--- config.mk ---
export PLATFORM = asap7
export DESIGN_NAME = debug_run_controller
export DESIGN_NICKNAME = d
export VERILOG_FILES = /design/src/rtl/debug_run_controller.sv
export SDC_FILE = /design/constraint.sdc
export NUM_CORES = 1
export LEC_CHECK = 0
export BUFFER_PORTS_ARGS = -buffer_cell BUFx2_ASAP7_75t_R
export CAP_MARGIN = 20
export CORE_MARGIN = 2
export CORE_UTILIZATION = 25
export CORNER = TC
export DETAILED_ROUTE_END_ITERATION = 10
export GPL_TIMING_DRIVEN = 0
export PLACE_DENSITY = 0.43
export SLEW_MARGIN = 20
export SYNTH_ARGS = -nofsm -noshare
export SYNTH_HDL_FRONTEND = slang
export SYNTH_SLANG_ARGS = --single-unit
--- constraint.sdc ---
# times in ps, capacitances in fF
create_clock -name clk -period 420 [get_ports clk]
set_input_delay 42 -clock clk [delete_from_list [all_inputs] [get_ports clk]]
set_output_delay 42 -clock clk [all_outputs]
set_load 1 [all_outputs]
--- src/rtl/debug_run_controller.sv ---
// Debug run controller: halt/continue/step sequencing and PC breakpoints.
// Owns ds_cpu_halt; host talks through a valid/ready port with a response pulse.
module debug_run_controller #(
    parameter int NUM_BP       = 2,
    parameter bit RESET_HALTED = 1'b0
) (
    input  logic        clk,
    input  logic        reset,
    input  logic        cmd_valid,
    output logic        cmd_ready,
    input  logic [2:0]  cmd_op,
    input  logic [1:0]  cmd_idx,
    input  logic [31:0] cmd_arg,
    output logic        rsp_valid,
    output logic [31:0] rsp_data,
    input  logic [31:0] dbg_pc,
    input  logic        stall_lw,
    output logic        ds_cpu_halt
);

    localparam logic [1:0] ST_RUN    = 2'd0;
    localparam logic [1:0] ST_HALTED = 2'd1;
    localparam logic [1:0] ST_STEP   = 2'd2;

    localparam logic [2:0] OP_HALT   = 3'd0;
    localparam logic [2:0] OP_CONT   = 3'd1;
    localparam logic [2:0] OP_STEP   = 3'd2;
    localparam logic [2:0] OP_RDPC   = 3'd3;
    localparam logic [2:0] OP_SETBP  = 3'd4;
    localparam logic [2:0] OP_CLRBP  = 3'd5;
    localparam logic [2:0] OP_STATUS = 3'd6;

    localparam logic [1:0] RST_STATE = RESET_HALTED ? ST_HALTED : ST_RUN;

    logic [1:0]        state;
    logic [31:0]       bp_addr [NUM_BP];
    logic [NUM_BP-1:0] bp_en;
    logic              skip;
    logic              bp_hit;
    logic [1:0]        hit_idx;
    logic              step_pend;

    logic              match;
    logic [1:0]        match_idx;
    logic              bp_stop;
    logic              retire;
    logic              accept;
    logic              idx_ok;
    logic              rsp_now;
    logic [31:0]       rsp_next;
    logic [31:0]       status;

    // Descending scan leaves the lowest matching index in match_idx.
    always_comb begin
        match     = 1'b0;
        match_idx = 2'd0;
        for (int i = NUM_BP - 1; i >= 0; i--) begin
            if (bp_en[i] && ((bp_addr[i] ^ dbg_pc) & 32'hFFFF_FFFC) == 32'h0) begin
                match     = 1'b1;
                match_idx = 2'(i);
            end
        end
    end

    assign bp_stop     = (state == ST_RUN) & match & ~skip;
    assign ds_cpu_halt = (state == ST_HALTED) | bp_stop;
    assign retire      = ~ds_cpu_halt & ~stall_lw;

    // step_pend blocks new commands so a step response never collides.
    assign cmd_ready = ~(state == ST_STEP)
                     & ~((state == ST_RUN) & stall_lw)
                     & ~step_pend;
    assign accept    = cmd_valid & cmd_ready;
    assign idx_ok    = {1'b0, cmd_idx} < 3'(NUM_BP);

    assign status = {24'h0, hit_idx, 2'b00, skip, bp_hit,
                     state == ST_STEP, state == ST_HALTED};

    always_comb begin
        rsp_now  = accept;
        rsp_next = 32'h0;
        case (cmd_op)
            OP_HALT:   rsp_next = dbg_pc;
            OP_CONT:   rsp_next = 32'h0;
            OP_STEP: begin
                rsp_now  = accept & (state != ST_HALTED);
                rsp_next = 32'hFFFF_FFFF;
            end
            OP_RDPC:   rsp_next = dbg_pc;
            OP_SETBP,
            OP_CLRBP:  rsp_next = idx_ok ? 32'h0 : 32'hFFFF_FFFF;
            OP_STATUS: rsp_next = status;
            default:   rsp_next = 32'h0;
        endcase
    end

    always_ff @(posedge clk or negedge reset) begin
        if (!reset) begin
            state     <= RST_STATE;
            bp_en     <= '0;
            for (int i = 0; i < NUM_BP; i++) bp_addr[i] <= 32'h0;
            skip      <= 1'b0;
            bp_hit    <= 1'b0;
            hit_idx   <= 2'd0;
            step_pend <= 1'b0;
            rsp_valid <= 1'b0;
            rsp_data  <= 32'h0;
        end else begin
            rsp_valid <= 1'b0;
            step_pend <= 1'b0;
            if (retire) skip <= 1'b0;
            if (state == ST_STEP && retire) begin
                state     <= ST_HALTED;
                step_pend <= 1'b1;
            end
            // PC is sampled one cycle after the step retires.
            if (step_pend) begin
                rsp_valid <= 1'b1;
                rsp_data  <= dbg_pc;
            end
            if (accept) begin
                if (rsp_now) begin
                    rsp_valid <= 1'b1;
                    rsp_data  <= rsp_next;
                end
                case (cmd_op)
                    OP_HALT: state <= ST_HALTED;
                    OP_CONT: begin
                        bp_hit <= 1'b0;
                        if (state == ST_HALTED) begin
                            state <= ST_RUN;
                            skip  <= 1'b1;
                        end
                    end
                    OP_STEP: begin
                        bp_hit <= 1'b0;
                        if (state == ST_HALTED) state <= ST_STEP;
                    end
                    OP_SETBP: begin
                        for (int i = 0; i < NUM_BP; i++) begin
                            if (cmd_idx == 2'(i)) begin
                                bp_addr[i] <= cmd_arg;
                                bp_en[i]   <= 1'b1;
                            end
                        end
                    end
                    OP_CLRBP: begin
                        for (int i = 0; i < NUM_BP; i++) begin
                            if (cmd_idx == 2'(i)) begin
                                bp_addr[i] <= 32'h0;
                                bp_en[i]   <= 1'b0;
                            end
                        end
                    end
                    default: ;
                endcase
            end
            // A breakpoint hit overrides whatever the command did to state.
            if (bp_stop) begin
                state   <= ST_HALTED;
                bp_hit  <= 1'b1;
                hit_idx <= match_idx;
            end
        end
    end

endmodule
==> Yosys cells after proc, flatten, opt, wreduce, memory -nomap -nowiden <==
Index checks and enable logic that the tools add are counted.
{ "word_totals": {"ff_bits": 106, "inputBits": 73, "out_inout_bits": 35, "elab_cells": 97} }
{ "classes": {"order_cmp": 1, "n_eq_ne": 14, "muxes": 37, "bitwise_logic": 17, "reduce_logical": 17} }
{ "ops": {"columns": ["op", "count"], "rows": [
  ["32-bit two-way mux", 8],
  ["32-bit case mux with 4 select lines", 1],
  ["64-bit case mux with 2 select lines", 1],
  ["32-bit logical NOT", 2],
  ["32-bit XOR", 2],
  ["1-bit two-way mux", 20],
  ["2-bit two-way mux", 5],
  ["3-bit == test, second input constant", 3],
  ["1-bit bitwise AND", 8],
  ["2-bit inequality test, second input constant", 4],
  ["4-bit AND reduction", 2],
  ["3-bit by 2-bit == test with 1-bit output, second input constant", 2],
  ["1-bit NOT", 6],
  ["2-bit case mux with 3 select lines", 1],
  ["2-bit nonzero test", 3],
  ["2-bit OR reduction", 3],
  ["2-bit by 1-bit == test with 1-bit output, second input constant", 2],
  ["2-bit logical NOT", 2],
  ["2-bit case mux with 2 select lines", 1],
  ["3-bit by 1-bit == test with 1-bit output, second input constant", 1],
  ["1-bit logical AND", 3],
  ["3-bit logical NOT", 1],
  ["2-bit == test, second input constant", 1],
  ["2-bit less-than comparator, second input constant", 1],
  ["3 further kinds", 3]
]} }

==> Depth between registers and ports, before layout <==
Gate-level depths: netlist of the first run.
{ "logic_depth": {"word_depth": 16, "ltp_mapped": 8} }

==> Worst setup path after synthesis of the first run <==
Ideal clock, no wire load.
{ "synth_path": {"path_type": "reg2reg", "from": "reg state[0]", "to": "reg bp_addr[38] (netlist name)", "setup_time_ps": 18.8, "arrival_time_ps": 268.0, "required_ps": 401.2, "path_slack_ps": 133.2, "path_stages_with_launch": 9, "period_less_slack_ps": 286.8, "cell_sequence": "DFFASRHQNx1 INVx3 AO21x2 NAND3x1 OR5x1 BUFx3 BUFx6f NAND2x1 OA21x2"} }
{ "synth_via": {"elab_chain_len": 7} }
{ "synth_rtl": {"columns": ["element", "line_no", "rtl"], "rows": [
  ["start, declared", "35", "logic [1:0] state;"],
  ["start signal, assigned", "99", "state <= RST_STATE;"],
  ["start signal, assigned", "113", "state <= ST_HALTED;"],
  ["start signal, assigned", "127", "OP_HALT: state <= ST_HALTED;"],
  ["2-bit logical NOT", "71", "& ~((state == ST_RUN) & stall_lw)"],
  ["1-bit bitwise AND", "71", null],
  ["1-bit NOT", "71", null],
  ["1-bit bitwise AND *", "71", null],
  ["1-bit bitwise AND *", "72", "& ~step_pend;"],
  ["1-bit bitwise AND *", "73", "assign accept = cmd_valid & cmd_ready;"],
  ["4-bit AND reduction (no line) *", null, null],
  ["end signal, assigned by index", "142", "bp_addr[i] <= cmd_arg;"],
  ["end, declared", "36", "logic [31:0] bp_addr [NUM_BP];"]
]} }
Every way passes the cells marked *; elsewhere a longest branch is shown, timed or not.
A chain may end at the register's enable or synchronous reset.

==> Worst setup path in the final report of the first run <==
{ "layout_path": {"from": "reg bp_addr[24] (netlist name)", "to": "out ds_cpu_halt"} }
{ "layout_via": {"elab_chain_len": 8} }
{ "layout_rtl": {"columns": ["element", "line_no", "rtl"], "rows": [
  ["32-bit XOR", "58", "if (bp_en[i] && ((bp_addr[i] ^ dbg_pc) & 32'hFFFF_FFFC) == 32'h0) begin"],
  ["32-bit logical NOT", "58", null],
  ["1-bit logical AND", "58", null],
  ["1-bit two-way mux (2 in a row)", "58", null],
  ["1-bit bitwise AND (2 in a row)", "65", "assign bp_stop = (state == ST_RUN) & match & ~skip;"],
  ["1-bit bitwise OR", "66", "assign ds_cpu_halt = (state == ST_HALTED) | bp_stop;"],
  ["end, declared", "18", "output logic ds_cpu_halt"]
]} }
Every way passes these cells.

==> results of run 1 <==
==> through the flow <==
stage	hold slack, ps	power (mW)	cells	setup slack (ps)
after floorplan	20.8	0.919	610	133
after detailed placement	58.8	1.07	847	91.8
after global placement	67.6	1.06	845	91.5
final	4.03	1.22	887	13.6
after global routing	0.105	1.27	887	2.13
after CTS	0.193	1.23	872	12.3
==> kinds of logic after synthesis <==
| kind of cell | Yosys count | share of synthesized area, % |
|---|---|---|
| AO/OA/AOI/OAI | 137 | 19.8 |
| XOR/XNOR | 36 | 7.21 |
| adder cells (fa/ha/maj) | 1 | 0.163 |
| buffers and inverters | 74 | 6.29 |
| flip-flops | 101 | 47.7 |
| other | 1 | 0.0545 |
| AND/OR/NAND/NOR | 160 | 18.8 |
==> where the power goes <==
| group | internal, mW | leakage (nW) | switching, mW |
|---|---|---|---|
| Combinational | 0.305 | 46.3 | 0.206 |
| Clock | 0.0582 | 2.14 | 0.110 |
| Sequential | 0.452 | 18.4 | 0.0915 |
==> metal layers <==
metal | vias up | global-route usage, % | share of wire [%]
M7 | - | 0 | 0
M6 | 0 | 0 | 0
M5 | 4 | 1.57 | 3.4
M4 | 62 | 2.53 | 8.6
M3 | 316 | 11.2 | 45
M2 | 3416 | 14.4 | 43
M1 | 2126 | - | -
==> flip-flops by register name, summed over array words and instances, names as in the netlist <==
| signal | flops |
|---|---|
| rsp_data | 32 |
| step_pend | 1 |
| rsp_valid | 1 |
| state | 2 |
| bp_en | 2 |
| skip | 1 |
| bp_addr | 60 |
| bp_hit | 1 |
| hit_idx | 1 |
==> path summary, 6_finish.rpt <==
| kind | from | endpoint | slack, ps | cells after the start |
|---|---|---|---|---|
| max in group asynchronous | reset | bp_addr[46]$_DFFE_PN0P_ | 292 | 6 |
| min in group asynchronous | reset | bp_addr[29]$_DFFE_PN0P_ | 17 | 4 |
| worst max register to register | state[0]$_DFF_PN0_ | rsp_data[19]$_DFF_PN0_ | 91 | 7 |
| worst min register to register | bp_hit$_DFFE_PN0P_ | bp_hit$_DFFE_PN0P_ | 66 | 2 |
| worst min-delay path | cmd_op[0] | state[0]$_DFF_PN0_ | 4 | 3 |
| worst max-delay path | bp_addr[24]$_DFFE_PN0P_ | ds_cpu_halt | 14 | 7 |
==> layout make-up <==
type / instances / area (µm²) / share of cell area (%)
tie cells: 101 / 4.42 / 4.37
repair buffers: 131 / 10.2 / 10.1
clock buffers: 10 / 1.12 / 1.11
plain buffers: 24 / 2.81 / 2.79
inverters: 50 / 2.23 / 2.21
clock inverters: 6 / 1.24 / 1.23
multi-input cells: 334 / 36.9 / 36.5
flip-flops and latches: 101 / 38.3 / 37.9
well taps: 130 / 3.79 / 3.75
==> worst register-to-register path: cells and delay by family, from the launching register on <==
kind / cells / stage delay, ps
compound gates: 3 / 103
buf+inv: 2 / 53
flops: 1 / 93
simple gates: 2 / 65
==> repair_timing <==
item,CTS,global route
hold buffers,9,15
endpoints found under the hold margin,36,22
setup buffers,0,0
==> cells in the mapped netlist (all sizes together) <==
library cell	count
DFFASRHQN	101
NAND2	51
INV	50
OA21	49
AND2	41
AO21	39
XOR2	36
AO221	32
NOR2	31
BUF	24
AND4	17
AOI22	6
AND3	4
AND5	4
OA22	4
OR2	4
AO22	3
AO32	2
NAND3	2
OR3	2
OR4	2
OR5	2
AOI21	1
MAJ	1
OA222	1
TIEHI	1
==> cell usage in the layout (no fill, tap or decap), types with 2 or more instances in the layout <==
cell          count
BUFx2           139
OA22x2            4
AO221x1           5
INVx3             2
AND5x1            2
OR3x1             2
OR5x1             2
AO32x1            2
INVx1            48
DFFASRHQNx1     101
AND4x1           17
BUFx3             4
AO21x1           36
NAND2x1          51
AO22x1            3
BUFx6f            6
BUFx4            10
AND5x2            2
CKINVDCx5p33      3
NOR2x1           31
OR2x2             4
OR4x1             2
NAND3x1           2
BUFx12f           3
XOR2x2           35
AND3x1            3
AND2x2           39
OA21x2           49
AND2x4            2
AO221x2          27
TIEHIx1         101
AO21x2            3
AOI22x1           6
==> results.toml, run 1 <==
[status]
status = "finished clean"

[timing]
tightest_slew_ps = 99.3
tns_ps = 0
fmax_ghz = 2.46
max_slew_margin_pct = 69.0
finalSetupViolations = 0
period_share_pct = 96.8
finClkSkew_ps = 7.32
rsz0062_at_grt = "false"
hold_violations = 0
drv_slew = 0
period_minus_slack_ps = 406

[clock_tree]
cts_root_buffer = "BUFx4"
ctsResizeCount = 0
cts_tree = "done"
cts.sinks = 101
cts_htree_levels = 3
worstSkewPairLatency_ps = 71
cts_made_buffers = 9
clkTransAtPathRegs_ps = 33
clk_path_buf_depth = 2

[synthesis]
synthTopCellsByArea = "DFFASRHQNx1 (48%), XOR2x2 (7.0%), OA21x2 (6.2%)"
syn-cell-area_um2 = 80.3
seq_area_frac_synth_pct = 47.7
syn-instance-count = 510
synth_top_area_share_pct = 47.7
ys_types = 37
synth_seq_cells = 101
yosys_warnings = 1
yosysTopAreaCell = "DFFASRHQNx1"
avgSynthCellArea_um2 = 0.157

[power_and_ir_drop]
ir_drop_v = 0.00260
power_density_mw_per_mm2 = 12100
cellLeakagePower_nw = 66.9

[setup_path]
start_kind = "flip-flop"
path_class = "reg -> out"
cp_cell_sequence = "XOR2x2 -> AND4x1 -> AND4x1 -> AND5x2 -> AOI21x1 -> NAND2x1 -> BUFx2"
crit_fanout = 5
cpLargestDelayFamily = "simple AND/OR/NAND/NOR gates"
crit_path_frequent_cell = "AND4x1"
critical-path-max-stage-delay_ps = 73
cp_data_required_time_ps = 378
cp_slowest_cell = "DFFASRHQNx1"
arrival_ps = 364
worstSetupEndpointType = "output pin"
path_buf_inv = 1

[routing]
drt_pre_antenna_iters = 4
routed_wl_um = 2440
vias = 5924
drc = 0
m3WireLength_um = 1100
via_per_inst = 6.68
drtIter0Drc = 157
wl_per_cell_um = 2.75
ant_nets = 0
wl_m2_um = 1050
wl_m4_um = 209

[global_routing]
grt_max_degree = 38
grt_pass1_wl_um = 3500
grtUsageTotal_pct = 6.06
grt_pass1_vias = 5398
grt.overflow.total = 0

[placement]
hpwl_um = 1900
portBuffers = 105
dpl-instance-area_um2 = 96.9
gp_congestion = 0.570

[layout]
drive_gt1_share_pct = 45.0
final_util_pct = 32.3
nFillCells = 1509
nets = 825
area_delta_synth_final_pct = 25.8
final_area_um2 = 101
diodes = 0

[floorplan]
die_area_um2 = 480
start_util_pct = 25.7
core_area_um2 = 313
die_x_um = 21.9
die_y_um = 21.9
io_pins = 108
core.rowCount = 65

[hold_path]
hold_class = "in -> reg"

[job]
maxCapViolCount = 0
(Power assumes the default switching activity.)
==> run 2: changes to the inputs <==
--- a/config.mk
+++ b/config.mk
@@ -5,14 +5,14 @@
 export SDC_FILE = /design/constraint.sdc
 export NUM_CORES = 1
 export LEC_CHECK = 0
-export BUFFER_PORTS_ARGS = -buffer_cell BUFx2_ASAP7_75t_R
 export CAP_MARGIN = 20
 export CORE_MARGIN = 2
-export CORE_UTILIZATION = 25
+export CORE_UTILIZATION = 47
 export CORNER = TC
 export DETAILED_ROUTE_END_ITERATION = 10
+export DONT_BUFFER_PORTS = 1
 export GPL_TIMING_DRIVEN = 0
-export PLACE_DENSITY = 0.43
+export PLACE_DENSITY = 0.63
 export SLEW_MARGIN = 20
 export SYNTH_ARGS = -nofsm -noshare
 export SYNTH_HDL_FRONTEND = slang
==> results.toml, run 2 (same netlist as run 1, synthesis figures left out) <==
[placement]
gp_congestion = 0.607
hpwl_um = 1560
portBuffers = 0

[layout]
top_register = "bp_addr"
largest_register_ffs = 60
drive_gt1_share_pct = 42.5
most-common-layout-cells = "BUFx2 (108), DFFASRHQNx1 (101), TIEHIx1 (101), NAND2x1 (51), OA21x2 (49)"
final_common_cell = "BUFx2"
nFillCells = 870
seq_area_um2 = 38.3
diodes = 0
multiInputGateArea_um2 = 36.9
area_delta_synth_final_pct = 20.1
largest_registers = "bp_addr x60, rsp_data x32"
nets = 792

[global_routing]
globalRoutem4Util_pct = 2.64
busiest_layer = "M2"
grtUsageTotal_pct = 8.62
grt_pass1_vias = 5366
use_m3_pct = 16.3
grt.overflow.total = 0
gr-usage-m2_pct = 19.6
grt_max_degree = 102
grt_pass1_wl_um = 3070

[routing]
routed_wl_um = 2070
drtIter0Drc = 181
vias = 5859
via_per_inst = 7.16
wl_per_cell_um = 2.53
ant_nets = 0
drt_pre_antenna_iters = 4
drc = 0

[timing]
finalSetupViolations = 0
tns_ps = 0
hold_violations = 6
max_slew_margin_pct = 35.3
drv_slew = 0
hold_slack_ps = -8.86
rsz0062_at_grt = "false"
finClkSkew_ps = 5.19
tightest_slew_ps = 207
fmax_ghz = 2.62
period_share_pct = 90.8
period_minus_slack_ps = 381

[status]
violations = "hold timing"
status = "finished with violations"

[setup_path]
path_class = "reg -> out"
path_buf_inv = 0
cp_cell_sequence = "XOR2x2 -> AND4x1 -> AND4x1 -> AND5x2 -> AOI21x1 -> NAND2x1"
cp_slowest_cell = "DFFASRHQNx1"
rr_startpoint = "state[0]$_DFF_PN0_"
worstSetupEndpointType = "output pin"
r2r_end = "rsp_data[21]$_DFF_PN0_"
r2r_setup_slack_ps = 87
cp-startpoint = "bp_addr[27]$_DFFE_PN0P_"
critical-path-max-stage-delay_ps = 76
crit_path_frequent_cell = "AND4x1"
crit_fanout = 5
arrival_ps = 339
ff2ff_path_depth = 8
cp_data_required_time_ps = 378
start_kind = "flip-flop"
cpLargestDelayFamily = "simple AND/OR/NAND/NOR gates"

[floorplan]
core.rowCount = 47
die_area_um2 = 291
start_util_pct = 48.6
io_pins = 108
core_area_um2 = 165
die_x_um = 17.1
die_y_um = 17.1

[job]
maxCapViolCount = 0

[clock_tree]
cts_tree = "done"
cts_root_buffer = "BUFx4"
worstSkewPairLatency_ps = 69
cts.sinks = 101
cts_htree_levels = 3
clkTransAtPathRegs_ps = 32
clk_path_buf_depth = 2
cts_made_buffers = 9

[power_and_ir_drop]
ir_drop_v = 0.00342
power_density_mw_per_mm2 = 12400
cellLeakagePower_nw = 63.9

[hold_path]
hold_class = "in -> async"
[run 2: report_power, final]
| part | internal (mW) | switching (mW) |
|---|---|---|
| clock network | 0.0640 | 0.101 |
| logic | 0.293 | 0.188 |
| registers | 0.453 | 0.0953 |
[run 2: worst max-delay path by stage]
stage / slack, ps / cells after the start / endpoint
after floorplan: 133 / 8 / bp_addr[38]$_DFFE_PN0P_
after global placement: 107 / 8 / bp_addr[54]$_DFFE_PN0P_
after detailed placement: 107 / 8 / bp_addr[49]$_DFFE_PN0P_
after CTS: 37 / 6 / ds_cpu_halt
after global routing: 27 / 6 / ds_cpu_halt
final: 39 / 6 / ds_cpu_halt
[run 2: per-stage QoR]
stage | instance area [µm²] | setup slack, ps | util, % | cells | total power [mW]
floorplan | 84.6 | 133 | - | 610 | 0.919
global placement | 87.4 | 107 | 52.9 | 704 | 0.975
detailed placement | 87.4 | 107 | 52.9 | 704 | 0.979
CTS | 96.4 | 37.4 | 58.3 | 817 | 1.20
global route | 96.4 | 26.9 | 58.4 | 818 | 1.24
finish | 96.4 | 38.6 | 58.4 | 818 | 1.19
[run 2: final cells by class]
class	count	area share [%]
repair buffers	98	7.51
plain buffers	24	2.92
well taps	94	2.84
tie cells	101	4.58
clock inverters	5	0.529
multi-input cells	334	38.3
clock buffers	11	1.35
inverters	50	2.31
flip-flops and latches	101	39.7
[run 2: repair_timing]
item,4_1_cts,5_1_grt
endpoints found under the hold margin,195,1
hold buffers,97,1
setup buffers,0,0
[run 2: worst register-to-register path: cells and delay by family (launching register included)]
| family | cells | stage delay, ps |
|---|---|---|
| AO/OA/AOI/OAI | 3 | 94 |
| flip-flops | 1 | 93 |
| buffers and inverters | 3 | 67 |
| AND/OR/NAND/NOR | 2 | 65 |
[run 2: layer usage]
metal	share of wire, %	wire, µm	vias up
M6	0.15	3	2
M2	37	763	3310
M5	6.1	127	2
M3	45	920	402
M4	12	248	83
M1	-	-	2060
M7	0.15	3	-
==> run 3: changes to the inputs <==
--- a/config.mk
+++ b/config.mk
@@ -7,12 +7,13 @@
 export LEC_CHECK = 0
 export CAP_MARGIN = 20
 export CORE_MARGIN = 2
-export CORE_UTILIZATION = 47
+export CORE_UTILIZATION = 24
 export CORNER = TC
 export DETAILED_ROUTE_END_ITERATION = 10
 export DONT_BUFFER_PORTS = 1
 export GPL_TIMING_DRIVEN = 0
-export PLACE_DENSITY = 0.63
+export PLACE_DENSITY = 0.39
+export SETUP_SLACK_MARGIN = 20.0
 export SLEW_MARGIN = 20
 export SYNTH_ARGS = -nofsm -noshare
 export SYNTH_HDL_FRONTEND = slang
==> results.toml, run 3 (same netlist as run 1, synthesis figures left out) <==
[status]
status = "finished clean"

[timing]
finalSetupViolations = 0
hold_violations = 0
tightest_slew_ps = 109
max_slew_margin_pct = 65.8
finClkSkew_ps = 7.62
period_share_pct = 90.3
tns_ps = 0
rsz0062_at_grt = "false"
period_minus_slack_ps = 379
fmax_ghz = 2.64
drv_slew = 0
setup_ws_ps = 40.7

[power_and_ir_drop]
cellLeakagePower_nw = 65.1
ir_drop_v = 0.00199
power_density_mw_per_mm2 = 12300

[setup_path]
crit_fanout = 4
r2r_setup_slack_ps = 62
start_kind = "flip-flop"
ff2ff_path_depth = 8
cp_data_required_time_ps = 378
rr_startpoint = "state[0]$_DFF_PN0_"
path_class = "reg -> out"
r2r_end = "rsp_data[14]$_DFF_PN0_"
worstSetupEndpointType = "output pin"
arrival_ps = 337

[layout]
final_area_um2 = 98.4
most-common-layout-cells = "BUFx2 (112), DFFASRHQNx1 (101), TIEHIx1 (101), NAND2x1 (51), OA21x2 (49)"
largest_register_ffs = 60
area_delta_synth_final_pct = 22.5
seq_area_um2 = 38.3
diodes = 0
multiInputGateArea_um2 = 36.9
largest_registers = "bp_addr x60, rsp_data x32"
final_common_cell = "BUFx2"
drive_gt1_share_pct = 43.0
nFillCells = 1577
top_register = "bp_addr"
nets = 798

[global_routing]
grt_pass1_vias = 5305
grt_max_degree = 102
grtUsageTotal_pct = 6.16
grt.overflow.total = 0
grt_pass1_wl_um = 3630

[routing]
vias = 5867
drt_pre_antenna_iters = 4
routed_wl_um = 2580
drtIter0Drc = 173
ant_nets = 0
wl_per_cell_um = 2.98
via_per_inst = 6.79
drc = 0

[clock_tree]
clkTransAtPathRegs_ps = 32
cts_made_buffers = 9
clk_path_buf_depth = 2
cts_root_buffer = "BUFx4"
cts_htree_levels = 3
cts.sinks = 101
cts_tree = "done"
worstSkewPairLatency_ps = 71

[floorplan]
die_y_um = 22.3
core.rowCount = 67
die_area_um2 = 497
io_pins = 108
start_util_pct = 24.4
die_x_um = 22.3
core_area_um2 = 329

[placement]
dpl-instance-area_um2 = 88.5
dp_slack_ps = 87.3
gp_congestion = 0.560
portBuffers = 0
hpwl_um = 1890

[hold_path]
hold_class = "in -> async"

[job]
maxCapViolCount = 0
-- run 3: cell count changes in the layout (fill, tap and decap cells not counted), sizes merged --
cell,change
INV,-1
BUF,+7
-- run 3: timing repair --
item                                    in CTS  in global routing
hold buffers                                98                  3
setup buffers                                0                  2
endpoints found under the setup margin       0                  1
hold endpoints to repair                   196                 42
-- run 3: critical path, stage by stage (launching register included) --
cell,delay [ps]
DFFASRHQNx1,71
XOR2x2,43
AND4x1,32
AND4x1,37
AND5x2,41
AOI21x1,20
NAND2x1,21
-- run 3: through the flow --
step                      utilization [%]  hold WS (ps)  total power, mW  instances
final                                29.9          4.45             1.21        864
after global placement               26.9          24.1            0.987        744
after CTS                            29.6          2.60             1.21        858
after detailed placement             26.9          24.2            0.988        744
after floorplan                         -          20.8            0.919        610
after global routing                 29.9        -0.162             1.25        864
-- run 3: worst max path at each step --
stage / startpoint / depth (start not counted) / slack, ps / to
global placement: state[0]$_DFF_PN0_ / 7 / 89 / rsp_data[14]$_DFF_PN0_
global route: bp_addr[47]$_DFFE_PN0P_ / 6 / 25 / ds_cpu_halt
floorplan: state[0]$_DFF_PN0_ / 8 / 133 / bp_addr[38]$_DFFE_PN0P_
detailed placement: state[0]$_DFF_PN0_ / 7 / 87 / rsp_data[13]$_DFF_PN0_
CTS: bp_addr[22]$_DFFE_PN0P_ / 6 / 24 / ds_cpu_halt
finish: bp_addr[11]$_DFFE_PN0P_ / 6 / 41 / ds_cpu_halt
-- run 3: cell type report --
cell class | instances | share of cell area, %
sequential | 101 | 38.9
multi-input combinational | 334 | 37.5
timing repair buffer | 104 | 8.21
inverter | 50 | 2.27
clock buffer | 12 | 1.39
tie | 101 | 4.49
tap | 134 | 3.97
clock inverter | 4 | 0.371
buffer | 24 | 2.86
-- run 3: power breakdown --
group | total, mW | switching (mW) | internal, mW
Combinational | 0.495 | 0.200 | 0.295
Clock | 0.169 | 0.104 | 0.0644
Sequential | 0.544 | 0.0908 | 0.453
-- run 3: per-layer routing --
layer	wire, µm	GRT usage (%)	up-vias
M4	198	2.06	82
M1	-	-	2071
M6	0	0	0
M5	139	2.46	0
M2	1060	13.9	3402
M3	1180	11.7	312
M7	0	0	-
